===== src/rtl/awgn_bm_ctrl_if.sv =====
// Interface bundle for the Box-Muller sequencer.
// Groups the URNG pull port, the datapath operand/result port, the output sample stream
// and the status outputs.
//   master : controller view (drives urng_req, dp_*, out_valid/out_data, busy, sample_count)
//   slave  : environment view (drives en, urng_valid/urng_data, dp_g0/dp_g1, out_ready)
interface awgn_bm_ctrl_if #(
  parameter int U0_W = 32,
  parameter int U1_W = 16,
  parameter int G_W  = 16
);
  logic            en;
  logic            urng_req;
  logic            urng_valid;
  logic [31:0]     urng_data;
  logic [U0_W-1:0] dp_u0;
  logic [U1_W-1:0] dp_u1;
  logic            dp_start;
  logic [G_W-1:0]  dp_g0;
  logic [G_W-1:0]  dp_g1;
  logic            out_valid;
  logic            out_ready;
  logic [G_W-1:0]  out_data;
  logic            busy;
  logic [31:0]     sample_count;

  modport master (
    input  en, urng_valid, urng_data, dp_g0, dp_g1, out_ready,
    output urng_req, dp_u0, dp_u1, dp_start, out_valid, out_data, busy, sample_count
  );

  modport slave (
    output en, urng_valid, urng_data, dp_g0, dp_g1, out_ready,
    input  urng_req, dp_u0, dp_u1, dp_start, out_valid, out_data, busy, sample_count
  );
endinterface


===== src/rtl/awgn_bm_ctrl.sv =====
// Box-Muller sequencer: pulls two URNG words (u0, u1), issues them to the log/sqrt/sincos
// datapath, waits out its fixed latency, captures g0/g1 and streams them g0 first.
// One pair in flight at a time.
// Ports:
//   clk    - clock, rising edge
//   rst_n  - synchronous reset, active-low
//   bus    - awgn_bm_ctrl_if.master: en, URNG req/valid/data, dp_u0/dp_u1/dp_start,
//            dp_g0/dp_g1, out_valid/out_ready/out_data, busy, sample_count
// Build option: define SAMPLE_COUNT_EN to include the 32-bit transferred-sample counter;
// without it sample_count is tied to zero.
//
// state  | meaning
// IDLE   | parked, waiting for en
// FETCH0 | requesting URNG word for u0
// FETCH1 | requesting URNG word for u1
// ISSUE  | dp_start high, latency counter loaded
// WAIT   | counting down datapath latency, capture g0/g1 on the last cycle
// EMIT0  | presenting g0
// EMIT1  | presenting g1, then refetch or park depending on en
module awgn_bm_ctrl #(
  parameter int U0_W   = 32,
  parameter int U1_W   = 16,
  parameter int G_W    = 16,
  parameter int DP_LAT = 4
) (
  input  logic           clk,
  input  logic           rst_n,
  awgn_bm_ctrl_if.master bus
);

  localparam int CNT_W = $clog2(DP_LAT + 1);

  typedef enum logic [2:0] {
    IDLE, FETCH0, FETCH1, ISSUE, WAIT, EMIT0, EMIT1
  } state_t;

  state_t          state;
  logic [CNT_W-1:0] lat_cnt;
  logic [G_W-1:0]  g1_q;
  logic [U0_W-1:0] dp_u0_q;
  logic [U1_W-1:0] dp_u1_q;
  logic [G_W-1:0]  out_data_q;
  logic            urng_req_q;
  logic            dp_start_q;
  logic            out_valid_q;
  logic            busy_q;

  // Outputs are registered alongside the state transition, so each one already
  // reflects the state being entered.
  always_ff @(posedge clk) begin
    if (!rst_n) begin
      state       <= IDLE;
      lat_cnt     <= '0;
      g1_q        <= '0;
      dp_u0_q     <= '0;
      dp_u1_q     <= '0;
      out_data_q  <= '0;
      urng_req_q  <= 1'b0;
      dp_start_q  <= 1'b0;
      out_valid_q <= 1'b0;
      busy_q      <= 1'b0;
    end else begin
      dp_start_q <= 1'b0;
      unique case (state)
        IDLE: begin
          if (bus.en) begin
            urng_req_q <= 1'b1;
            busy_q     <= 1'b1;
            state      <= FETCH0;
          end
        end
        FETCH0: begin
          if (bus.urng_valid) begin
            dp_u0_q <= bus.urng_data[U0_W-1:0];
            state   <= FETCH1;
          end
        end
        FETCH1: begin
          if (bus.urng_valid) begin
            dp_u1_q    <= bus.urng_data[U1_W-1:0];
            urng_req_q <= 1'b0;
            dp_start_q <= 1'b1;
            state      <= ISSUE;
          end
        end
        ISSUE: begin
          lat_cnt <= CNT_W'(DP_LAT);
          state   <= WAIT;
        end
        WAIT: begin
          // Last WAIT cycle is ISSUE + DP_LAT, when the datapath result is valid.
          if (lat_cnt == CNT_W'(1)) begin
            out_data_q  <= bus.dp_g0;
            g1_q        <= bus.dp_g1;
            out_valid_q <= 1'b1;
            lat_cnt     <= '0;
            state       <= EMIT0;
          end else begin
            lat_cnt <= lat_cnt - CNT_W'(1);
          end
        end
        EMIT0: begin
          if (bus.out_ready) begin
            out_data_q <= g1_q;
            state      <= EMIT1;
          end
        end
        EMIT1: begin
          if (bus.out_ready) begin
            out_valid_q <= 1'b0;
            if (bus.en) begin
              urng_req_q <= 1'b1;
              state      <= FETCH0;
            end else begin
              busy_q <= 1'b0;
              state  <= IDLE;
            end
          end
        end
        default: state <= IDLE;
      endcase
    end
  end

  assign bus.urng_req  = urng_req_q;
  assign bus.dp_u0     = dp_u0_q;
  assign bus.dp_u1     = dp_u1_q;
  assign bus.dp_start  = dp_start_q;
  assign bus.out_valid = out_valid_q;
  assign bus.out_data  = out_data_q;
  assign bus.busy      = busy_q;

`ifdef SAMPLE_COUNT_EN
  logic [31:0] sample_cnt;

  always_ff @(posedge clk) begin
    if (!rst_n) begin
      sample_cnt <= '0;
    end else if (out_valid_q && bus.out_ready) begin
      sample_cnt <= sample_cnt + 32'd1;
    end
  end

  assign bus.sample_count = sample_cnt;
`else
  assign bus.sample_count = 32'd0;
`endif

endmodule


===== src/flat_wrapper.sv =====
// flat-port wrapper written by rule: the top's interface ports become plain ports
module awgn_bm_ctrl_flat 
#(
  parameter int U0_W   = 32,
  parameter int U1_W   = 16,
  parameter int G_W    = 16,
  parameter int DP_LAT = 4
)
  (clk, rst_n, bus_en, bus_urng_valid, bus_urng_data, bus_dp_g0, bus_dp_g1, bus_out_ready, bus_urng_req, bus_dp_u0, bus_dp_u1, bus_dp_start, bus_out_valid, bus_out_data, bus_busy, bus_sample_count);
  awgn_bm_ctrl_if #(.U0_W(U0_W), .U1_W(U1_W), .G_W(G_W)) bus_i ();
  input  logic clk;
  input  logic rst_n;
  input wire logic [$bits(bus_i.en)-1:0] bus_en;
  input wire logic [$bits(bus_i.urng_valid)-1:0] bus_urng_valid;
  input wire logic [$bits(bus_i.urng_data)-1:0] bus_urng_data;
  input wire logic [$bits(bus_i.dp_g0)-1:0] bus_dp_g0;
  input wire logic [$bits(bus_i.dp_g1)-1:0] bus_dp_g1;
  input wire logic [$bits(bus_i.out_ready)-1:0] bus_out_ready;
  output wire logic [$bits(bus_i.urng_req)-1:0] bus_urng_req;
  output wire logic [$bits(bus_i.dp_u0)-1:0] bus_dp_u0;
  output wire logic [$bits(bus_i.dp_u1)-1:0] bus_dp_u1;
  output wire logic [$bits(bus_i.dp_start)-1:0] bus_dp_start;
  output wire logic [$bits(bus_i.out_valid)-1:0] bus_out_valid;
  output wire logic [$bits(bus_i.out_data)-1:0] bus_out_data;
  output wire logic [$bits(bus_i.busy)-1:0] bus_busy;
  output wire logic [$bits(bus_i.sample_count)-1:0] bus_sample_count;
  assign bus_i.en = bus_en;
  assign bus_i.urng_valid = bus_urng_valid;
  assign bus_i.urng_data = bus_urng_data;
  assign bus_i.dp_g0 = bus_dp_g0;
  assign bus_i.dp_g1 = bus_dp_g1;
  assign bus_i.out_ready = bus_out_ready;
  assign bus_urng_req = bus_i.urng_req;
  assign bus_dp_u0 = bus_i.dp_u0;
  assign bus_dp_u1 = bus_i.dp_u1;
  assign bus_dp_start = bus_i.dp_start;
  assign bus_out_valid = bus_i.out_valid;
  assign bus_out_data = bus_i.out_data;
  assign bus_busy = bus_i.busy;
  assign bus_sample_count = bus_i.sample_count;
  awgn_bm_ctrl #(.U0_W(U0_W), .U1_W(U1_W), .G_W(G_W), .DP_LAT(DP_LAT)) u_core (.clk(clk), .rst_n(rst_n), .bus(bus_i));
endmodule

===== config.mk =====
export PLATFORM = asap7
export DESIGN_NAME = awgn_bm_ctrl_flat
export DESIGN_NICKNAME = d
export VERILOG_FILES = /design/src/rtl/awgn_bm_ctrl_if.sv /design/src/rtl/awgn_bm_ctrl.sv /design/src/flat_wrapper.sv
export SDC_FILE = /design/constraint.sdc
export NUM_CORES = 1
export LEC_CHECK = 0
export BUFFER_PORTS_ARGS = -buffer_cell BUFx2_ASAP7_75t_R
export CORE_UTILIZATION = 45
export CORNER = BC
export DETAILED_ROUTE_END_ITERATION = 12
export PLACE_DENSITY = 0.81
export SETUP_SLACK_MARGIN = 15.0
export SLEW_MARGIN = 0
export SYNTH_ARGS = -nofsm -noshare
export SYNTH_HDL_FRONTEND = slang
export SYNTH_SLANG_ARGS = --single-unit

===== constraint.sdc =====
# times in ps, capacitances in fF
create_clock -name clk -period 190 [get_ports clk]
set_input_delay 19 -clock clk [delete_from_list [all_inputs] [get_ports clk]]
set_output_delay 19 -clock clk [all_outputs]
set_load 5 [all_outputs]

# Yosys cells after proc, flatten, opt, wreduce, memory -nomap -nowiden
# Cells that the tools add are included.
word_totals:
  ff_bits: 90
  out_inout_bits: 100
classes:
  n_addsub: 1
  eq_ne: 14
  muxes: 25
  reduce_logical: 15
ops:
  columns: ["cell", "n"]
  rows:
  - ["2-to-1 mux 16 bit", 2]
  - ["case mux 16 bit (2 select lines)", 1]
  - ["2-to-1 mux 3 bit", 7]
  - ["case mux 3 bit (7 select lines)", 1]
  - ["!= test 2 bit, second input constant", 6]
  - ["2-to-1 mux 1 bit", 10]
  - ["equality test 3 bit, second input constant", 3]
  - ["AND reduction 3 bit", 3]
  - ["AND reduction 2 bit", 4]
  - ["nonzero test 2 bit", 4]
  - ["equality test 3 x 1 -> 1 bit, second input constant", 2]
  - ["equality test 3 x 2 -> 1 bit, second input constant", 2]
  - ["case mux 3 bit (2 select lines)", 1]
  - ["AND reduction 6 bit", 1]
  - ["case mux 1 bit (2 select lines)", 2]
  - ["AND reduction 4 bit", 1]
  - ["logical NOT 3 bit", 1]
  - ["case mux 1 bit (3 select lines)", 1]
  - ["nonzero test 3 bit", 1]
  - ["subtractor 3 x 1 -> 3 bit, second input constant", 1]
  - ["!= test 2 x 1 -> 1 bit, second input constant", 1]

# Longest topological paths before layout
# Gate-level depths: netlist (run 1).
logic_depth:
  depth_word: 3
  ltp_mapped: 8
  mapped_depth_nobuf: 5

# Worst setup path before layout (run 1)
# No wires, ideal clock.
synth_path:
  kind: "register to register"
  from: "register u_core.state[1]"
  to: "register u_core.out_data_q[10] (netlist: u_core.bus.out_data[10])"
  setup_ps: 15.2
  arrival_ps: 175.5
  required_time_ps: 174.8
  path_slack_ps: -0.7
  path_stages_with_launch: 8
  n_path_buf: 2
  period_less_slack_ps: 190.7
  path_cell_list: "DFFHQNx1 > INVx2 > OR3x1 > BUFx2 > OA21x2 > BUFx6f > NAND2x1 > OA211x2"
synth_between:
  elab_chain_cells: 3
synth_rtl:
  columns: ["item", "line", "rtl"]
  rows:
  - ["from (decl)", "awgn_bm_ctrl.sv:37", "state_t state;"]
  - ["from (signal assigned)", "awgn_bm_ctrl.sv:52", "state <= IDLE;"]
  - ["from (signal assigned)", "awgn_bm_ctrl.sv:69", "state <= FETCH0;"]
  - ["from (signal assigned)", "awgn_bm_ctrl.sv:75", "state <= FETCH1;"]
  - ["equality test 3 bit", "awgn_bm_ctrl.sv:64", "unique case (state)"]
  - ["!= test 2 x 1 -> 1 bit (no line) (tied with other cells)", null, null]
  - ["AND reduction 3 bit (no line)", null, null]
  - ["to (signal assigned)", "awgn_bm_ctrl.sv:93", "out_data_q <= bus.dp_g0;"]
  - ["to (signal assigned)", "awgn_bm_ctrl.sv:104", "out_data_q <= g1_q;"]
  - ["to (decl)", "awgn_bm_ctrl.sv:42", "logic [G_W-1:0] out_data_q;"]
# Several ways; a longest one is shown, not always the timed one.
# A chain may end at the register's enable or synchronous reset.

# Worst setup path after layout (run 1)
layout_path:
  from: "register u_core.state[1]"
  to: "register u_core.out_data_q[11] (netlist: u_core.bus.out_data[11])"
# The elaborated chain is that of the path after synthesis.

==> results by group, run 1 <==
Timing
  • Clock Skews: 3.43 ps
  • Final setup viols: 0
  • Hold WS: 1.60 ps
  • Hold Violations, Final: 0
  • Fin crit share: 0.918
  • Least-Margin Pin Slew: 70.1 ps
  • Rel. slew slack: 0.781
  • Fmax achieved: 5730 MHz
  • Setup TNS: 0 ps
  • Setup repair after global routing missed its margin: yes
  • Slew Limit Fails: 0
  • Final min period: 174 ps

Finish
  • NumNets Final: 772
  • Register area: 26.3 um^2
  • FILL cells: 634
  • Most frequent cells in the layout: BUFx2 (221), DFFHQNx1 (87), NAND2x1 (85)
  • Layout cell share with drive strength beyond 1: 0.534
  • Area grow syn2layout: 35.5%
  • Area of the multi-input gates: 26.0 um^2
  • Commonest non-fill, non-tap cell in the layout: BUFx2
  • N_diodes: 0

CTS
  • Clock Latency Late Sink: 48 ps
  • Max Root-Sink Buffers: 2
  • Root Driver: BUFx4
  • CTS tree: done
  • Total CTS buffers: 9
  • Worst-path clk slew: 21 ps
  • Clock sink total: 90
  • CTS H-tree depth: 3

Critical path
  • Worst Setup End Kind: register
  • Max incr delay on CP: 53 ps
  • Startpoint types: register
  • CP max stage cell: DFFHQNx2
  • Worst-path cell chain: INVx2 -> OR3x2 -> OA21x2 -> BUFx6f -> NAND2x1 -> OA211x2
  • Worst EP arrival: 216 ps
  • Worst Path Class, Setup: reg2reg
  • CP Max Fanout: 10
  • Critical Path RT: 231 ps

Run
  • MaxCap Viol Count: 0

Die
  • Die Ht: 13.5 um
  • Row count: 42
  • Core area: 130 um^2
  • Initial Util: 0.459
  • Die X: 13.5 um
  • Die area: 183 um^2
  • I/O pins: 169

Route
  • Via count: 4958
  • Drt pass-1 iters: 3
  • DR WL/cell: 1.80 um
  • Initial DRC Count: 116
  • Vias per inst: 6.26
  • Drt drc: 0
  • WL final: 1430 um
  • Detail Route Antenna Nets: 0

Power
  • Static leakage: 53.0 nW
  • Worst VDD drop: 0.0128 V
  • Power density cells: 31500 mW/mm^2

Global routing
  • Largest net degree at the start of global routing: 44
  • Number of global-route vias before repair: 4668
  • GRT Overall Usage: 0.0888
  • Remaining global-route overflow: 0
  • Global-route wire length before repair: 2110 um

Synth
  • Cell variety after synth: 24
  • FF+latch count, synth: 90
  • Yosys warning total: 1
  • Post-Synthesis Cell Area: 59.9 um^2
  • Seq/Total Area, Yosys: 0.438
  • Mean Syn Cell Area: 0.125 um^2
  • Post-Syn Instances: 481

Min path
  • Hold crit path type: in2reg

Place
  • Input/output buffers: 136
  • GP Congestion: 0.572
  • Post-DP HPWL: 963 um

Status
  • Outcome: finished, final reports clean
## worst max-delay path, delay by kind of cell, from the launching register on
family	cells	cell delay (ps)
and+or+nand+nor	2	39
buffers and inverters	2	28
DFF	1	53
AOI/OAI and AO/OA	2	44
## cells by family after synthesis
group / Yosys count / synth area share
simple gates: 134 / 0.201
other cells: 1 / 0.000730
xor+xnor: 1 / 0.00268
buf+inv: 144 / 0.144
compound gates: 111 / 0.214
flops: 90 / 0.438
## sequential cells by signal, summed over array words and instances (netlist names)
signal                flops
u_core.bus.dp_u0         32
u_core.bus.dp_u1         16
u_core.bus.out_data      16
u_core.g1_q              16
u_core.lat_cnt            3
u_core.state              3
u_core.bus.busy           1
u_core.bus.dp_start       1
u_core.bus.out_valid      1
u_core.bus.urng_req       1
## power breakdown
group          leakage, nW  switching [W]  total, W  internal, W
combinational         36.1       0.000542   0.00100     0.000461
clock                 1.96       0.000262  0.000546     0.000284
sequential            14.9      0.0000893   0.00101     0.000921
## per-stage QoR
step	worst slack [ps]	instances	power [W]	cell area [um^2]	utilization
2_1_floorplan	2.74	512	0.00176	61.4	-
3_3_place_gp	8.62	686	0.00195	70.8	0.542
3_5_place_dp	5.84	686	0.00196	70.8	0.542
4_1_cts	14.6	759	0.00251	77.2	0.592
5_1_grt	10.9	792	0.00263	81.2	0.622
6_report	15.5	792	0.00256	81.2	0.622
## layout make-up
class,count,share of cell area
Timing Repair Buffer,247,0.239
Clock buffer,13,0.0244
Inverter,77,0.0417
Sequential cell,90,0.324
Tie cell,32,0.0172
Multi-Input combinational cell,246,0.320
Clock inverter,3,0.00359
Tap cell,84,0.0302
## path summary, 6_finish.rpt
check | from | end | slack (ps) | cells after the start
worst min-delay path | bus_urng_data[2] | u_core.bus.dp_u0[2] | 2 | 3
worst min register to register | u_core.bus.out_valid | u_core.bus.out_valid | 49 | 2
worst max-delay path | u_core.state[1] | u_core.bus.out_data[11] | 16 | 6
worst max register to register | u_core.state[1] | u_core.bus.out_data[11] | 16 | 6
## cells in the mapped netlist
master	count	area [um^2]
AO21x1	6	0.525
INVx1	76	3.32
BUFx6f	4	0.583
OR3x1	7	0.612
NAND2x2	1	0.146
XOR2x2	1	0.160
NOR2x1	4	0.350
INVx2	1	0.0583
AND3x1	5	0.437
NAND2x1	101	8.84
AND5x1	1	0.117
BUFx3	6	0.525
DFFHQNx1	90	26.2
OA211x2	81	9.45
TIELOx1	1	0.0437
OR4x1	4	0.408
BUFx2	57	4.16
OAI21x1	18	2.10
OA222x2	1	0.175
OAI22x1	1	0.146
OA21x2	4	0.408
NOR3x1	1	0.160
AND4x1	6	0.612
AND2x2	4	0.350
## repair_timing
action                     4_1_cts  5_1_grt
setup buffers                    0        3
pin swaps                        0        2
gates resized for setup          4       28
gates cloned                     1        4
hold endpoints to repair        65       31
setup endpoints to repair       55       57
hold buffers                    56       26
## metal layers
layer | wire length (um) | up-vias | global-route usage
M1 | - | 1945 | -
M2 | 496 | 2515 | 0.183
M3 | 674 | 380 | 0.175
M4 | 145 | 118 | 0.0340
M5 | 111 | 0 | 0.0439
M6 | 0 | 0 | 0
M7 | 0 | - | 0
Power figures use the tool's default switching activity.
==> run 2: changes to the inputs <==
--- a/config.mk
+++ b/config.mk
@@ -6,10 +6,10 @@
 export NUM_CORES = 1
 export LEC_CHECK = 0
 export BUFFER_PORTS_ARGS = -buffer_cell BUFx2_ASAP7_75t_R
-export CORE_UTILIZATION = 45
+export CORE_UTILIZATION = 35
 export CORNER = BC
 export DETAILED_ROUTE_END_ITERATION = 12
-export PLACE_DENSITY = 0.81
+export PLACE_DENSITY = 0.68
 export SETUP_SLACK_MARGIN = 15.0
 export SLEW_MARGIN = 0
 export SYNTH_ARGS = -nofsm -noshare
==> constraint.sdc (replaced) <==
# times in ps, capacitances in fF
create_clock -name clk -period 150 [get_ports clk]
set_input_delay 15 -clock clk [delete_from_list [all_inputs] [get_ports clk]]
set_output_delay 15 -clock clk [all_outputs]
set_load 5 [all_outputs]
==> results by group, run 2 (same netlist as run 1, synthesis figures left out) <==
Timing
  • Hold Violations, Final: 0
  • Clock Skews: 3.65 ps
  • Fmax achieved: 5510 MHz
  • Final min period: 182 ps
  • Least-Margin Pin Slew: 50.7 ps
  • Setup repair after global routing missed its margin: yes
  • Setup ws final: -31.6 ps
  • Rel. slew slack: 0.842
  • Fin crit share: 1.21
  • Slew Limit Fails: 0
  • Final setup viols: 86
  • Setup TNS: -1937 ps

Die
  • Die Ht: 15.1 um
  • Core area: 169 um^2
  • Initial Util: 0.355
  • Die area: 228 um^2
  • Row count: 48
  • I/O pins: 169
  • Die X: 15.1 um

CTS
  • Max Root-Sink Buffers: 2
  • CTS H-tree depth: 3
  • Total CTS buffers: 9
  • CTS tree: done
  • Clock Latency Late Sink: 49 ps
  • Root Driver: BUFx4
  • Clock sink total: 90
  • Worst-path clk slew: 21 ps

Place
  • Input/output buffers: 136
  • GP Congestion: 0.569
  • Pre-CTS WS: -33.1 ps
  • Post-DP HPWL: 999 um

Status
  • Outcome: complete, but fails checks
  • Failing checks: negative setup slack

Finish
  • Layout cell share with drive strength beyond 1: 0.591
  • Finished Core Util: 0.553
  • FILL cells: 761
  • Commonest non-fill, non-tap cell in the layout: BUFx2
  • Most frequent cells in the layout: BUFx2 (186), BUFx3 (170), NAND2x1 (101)
  • N_diodes: 0
  • Area grow syn2layout: 55.6%
  • Number of flip-flops in the largest register: 32
  • NumNets Final: 903

Power
  • Static leakage: 68.9 nW
  • Worst VDD drop: 0.0124 V
  • Power density cells: 38800 mW/mm^2
  • Total Power: 0.00362 W

Critical path
  • Worst Path Class, Setup: reg2reg
  • Critical Path RT: 193 ps
  • Worst-path cell chain: BUFx6f -> OR4x2 -> BUFx6f -> NAND2x1 -> OA211x2
  • Worst EP arrival: 224 ps
  • Max incr delay on CP: 55 ps
  • CP Max Fanout: 17
  • Crit-path most repeated cell: BUFx6f
  • Worst Setup End Kind: register
  • Startpoint types: register
  • CP max stage cell: DFFHQNx2

Route
  • M2 WL: 562 um
  • Detail Route Antenna Nets: 0
  • DR WL M3: 800 um
  • Via count: 5530
  • Initial DRC Count: 90
  • WL final: 1610 um
  • Routed wl M4: 136 um
  • Drt drc: 0
  • Drt pass-1 iters: 3
  • DR WL/cell: 1.72 um
  • Vias per inst: 5.91

Min path
  • Hold crit path type: in2reg

Run
  • MaxCap Viol Count: 0

Global routing
  • Largest net degree at the start of global routing: 34
  • GRT Overall Usage: 0.0820
  • Remaining global-route overflow: 0
  • Global-route wire length before repair: 2430 um
  • Number of global-route vias before repair: 5358
-- run 2: changes by cell type in the layout (fill, tap and decap cells not counted), moves of 2 or more --
cell and delta:
INVx1 -3, CKINVDCx5p33 +2, NAND2x2 -16, BUFx10 +2
BUFx12f -2, BUFx6f +8, BUFx3 +157, INVx2 +3
BUFx2 -35, NAND2x1 +16
-- run 2: final cells by class --
| class | instances | area (um^2) | share of cell area |
|---|---|---|---|
| Timing Repair Buffer | 378 | 31.6 | 0.339 |
| Tap cell | 96 | 2.80 | 0.0300 |
| Sequential cell | 90 | 26.3 | 0.282 |
| Tie cell | 32 | 1.40 | 0.0150 |
| Clock inverter | 4 | 0.831 | 0.00891 |
| Inverter | 77 | 3.43 | 0.0367 |
| Multi-Input combinational cell | 246 | 25.1 | 0.269 |
| Clock buffer | 12 | 1.82 | 0.0195 |
-- run 2: layer usage --
| metal | global-route usage | part of all wire |
|---|---|---|
| M7 | 0 | 0 |
| M6 | 0 | 0 |
| M5 | 0.0382 | 0.068 |
| M4 | 0.0289 | 0.085 |
| M3 | 0.168 | 0.50 |
| M2 | 0.165 | 0.35 |
-- run 2: report_power, final --
part | total, W | switching [W] | internal (W) | leakage (nW)
logic | 0.00166 | 0.000777 | 0.000878 | 52.1
clock network | 0.000698 | 0.000353 | 0.000345 | 1.93
registers | 0.00126 | 0.0000990 | 0.00117 | 14.9
-- run 2: metrics by stage --
step                hold slack, ps  std cells  instance area [um^2]
floorplan                     25.4        512                  61.7
global placement              37.4        714                  72.7
detailed placement            37.5        714                  72.7
CTS                           3.70        906                  90.0
global route                  3.83        935                  93.3
finish                        6.19        935                  93.3
-- run 2: final timing paths --
check             depth (start not counted)            startpoint  slack [ps]                    to
setup / recovery                          5       u_core.state[0]         -32  u_core.bus.dp_u0[27]
hold / removal                            4                bus_en           6       u_core.bus.busy
setup reg to reg                          5       u_core.state[0]         -32  u_core.bus.dp_u0[27]
hold reg to reg                           2  u_core.bus.out_valid          48  u_core.bus.out_valid
-- run 2: critical path, delay by kind of cell (launching register included) --
| family | cells | cell delay (ps) |
|---|---|---|
| AOI/OAI and AO/OA | 1 | 21 |
| buffers and inverters | 2 | 43 |
| DFF | 1 | 55 |
| and+or+nand+nor | 2 | 50 |
-- run 2: what timing repair did --
item / CTS / global route
setup endpoints to repair: 155 / 157
pin swaps: 6 / 13
hold endpoints to repair: 82 / 0
setup buffers: 59 / 25
hold buffers: 115 / 0
resized for setup: 49 / 43
gates cloned: 2 / 4
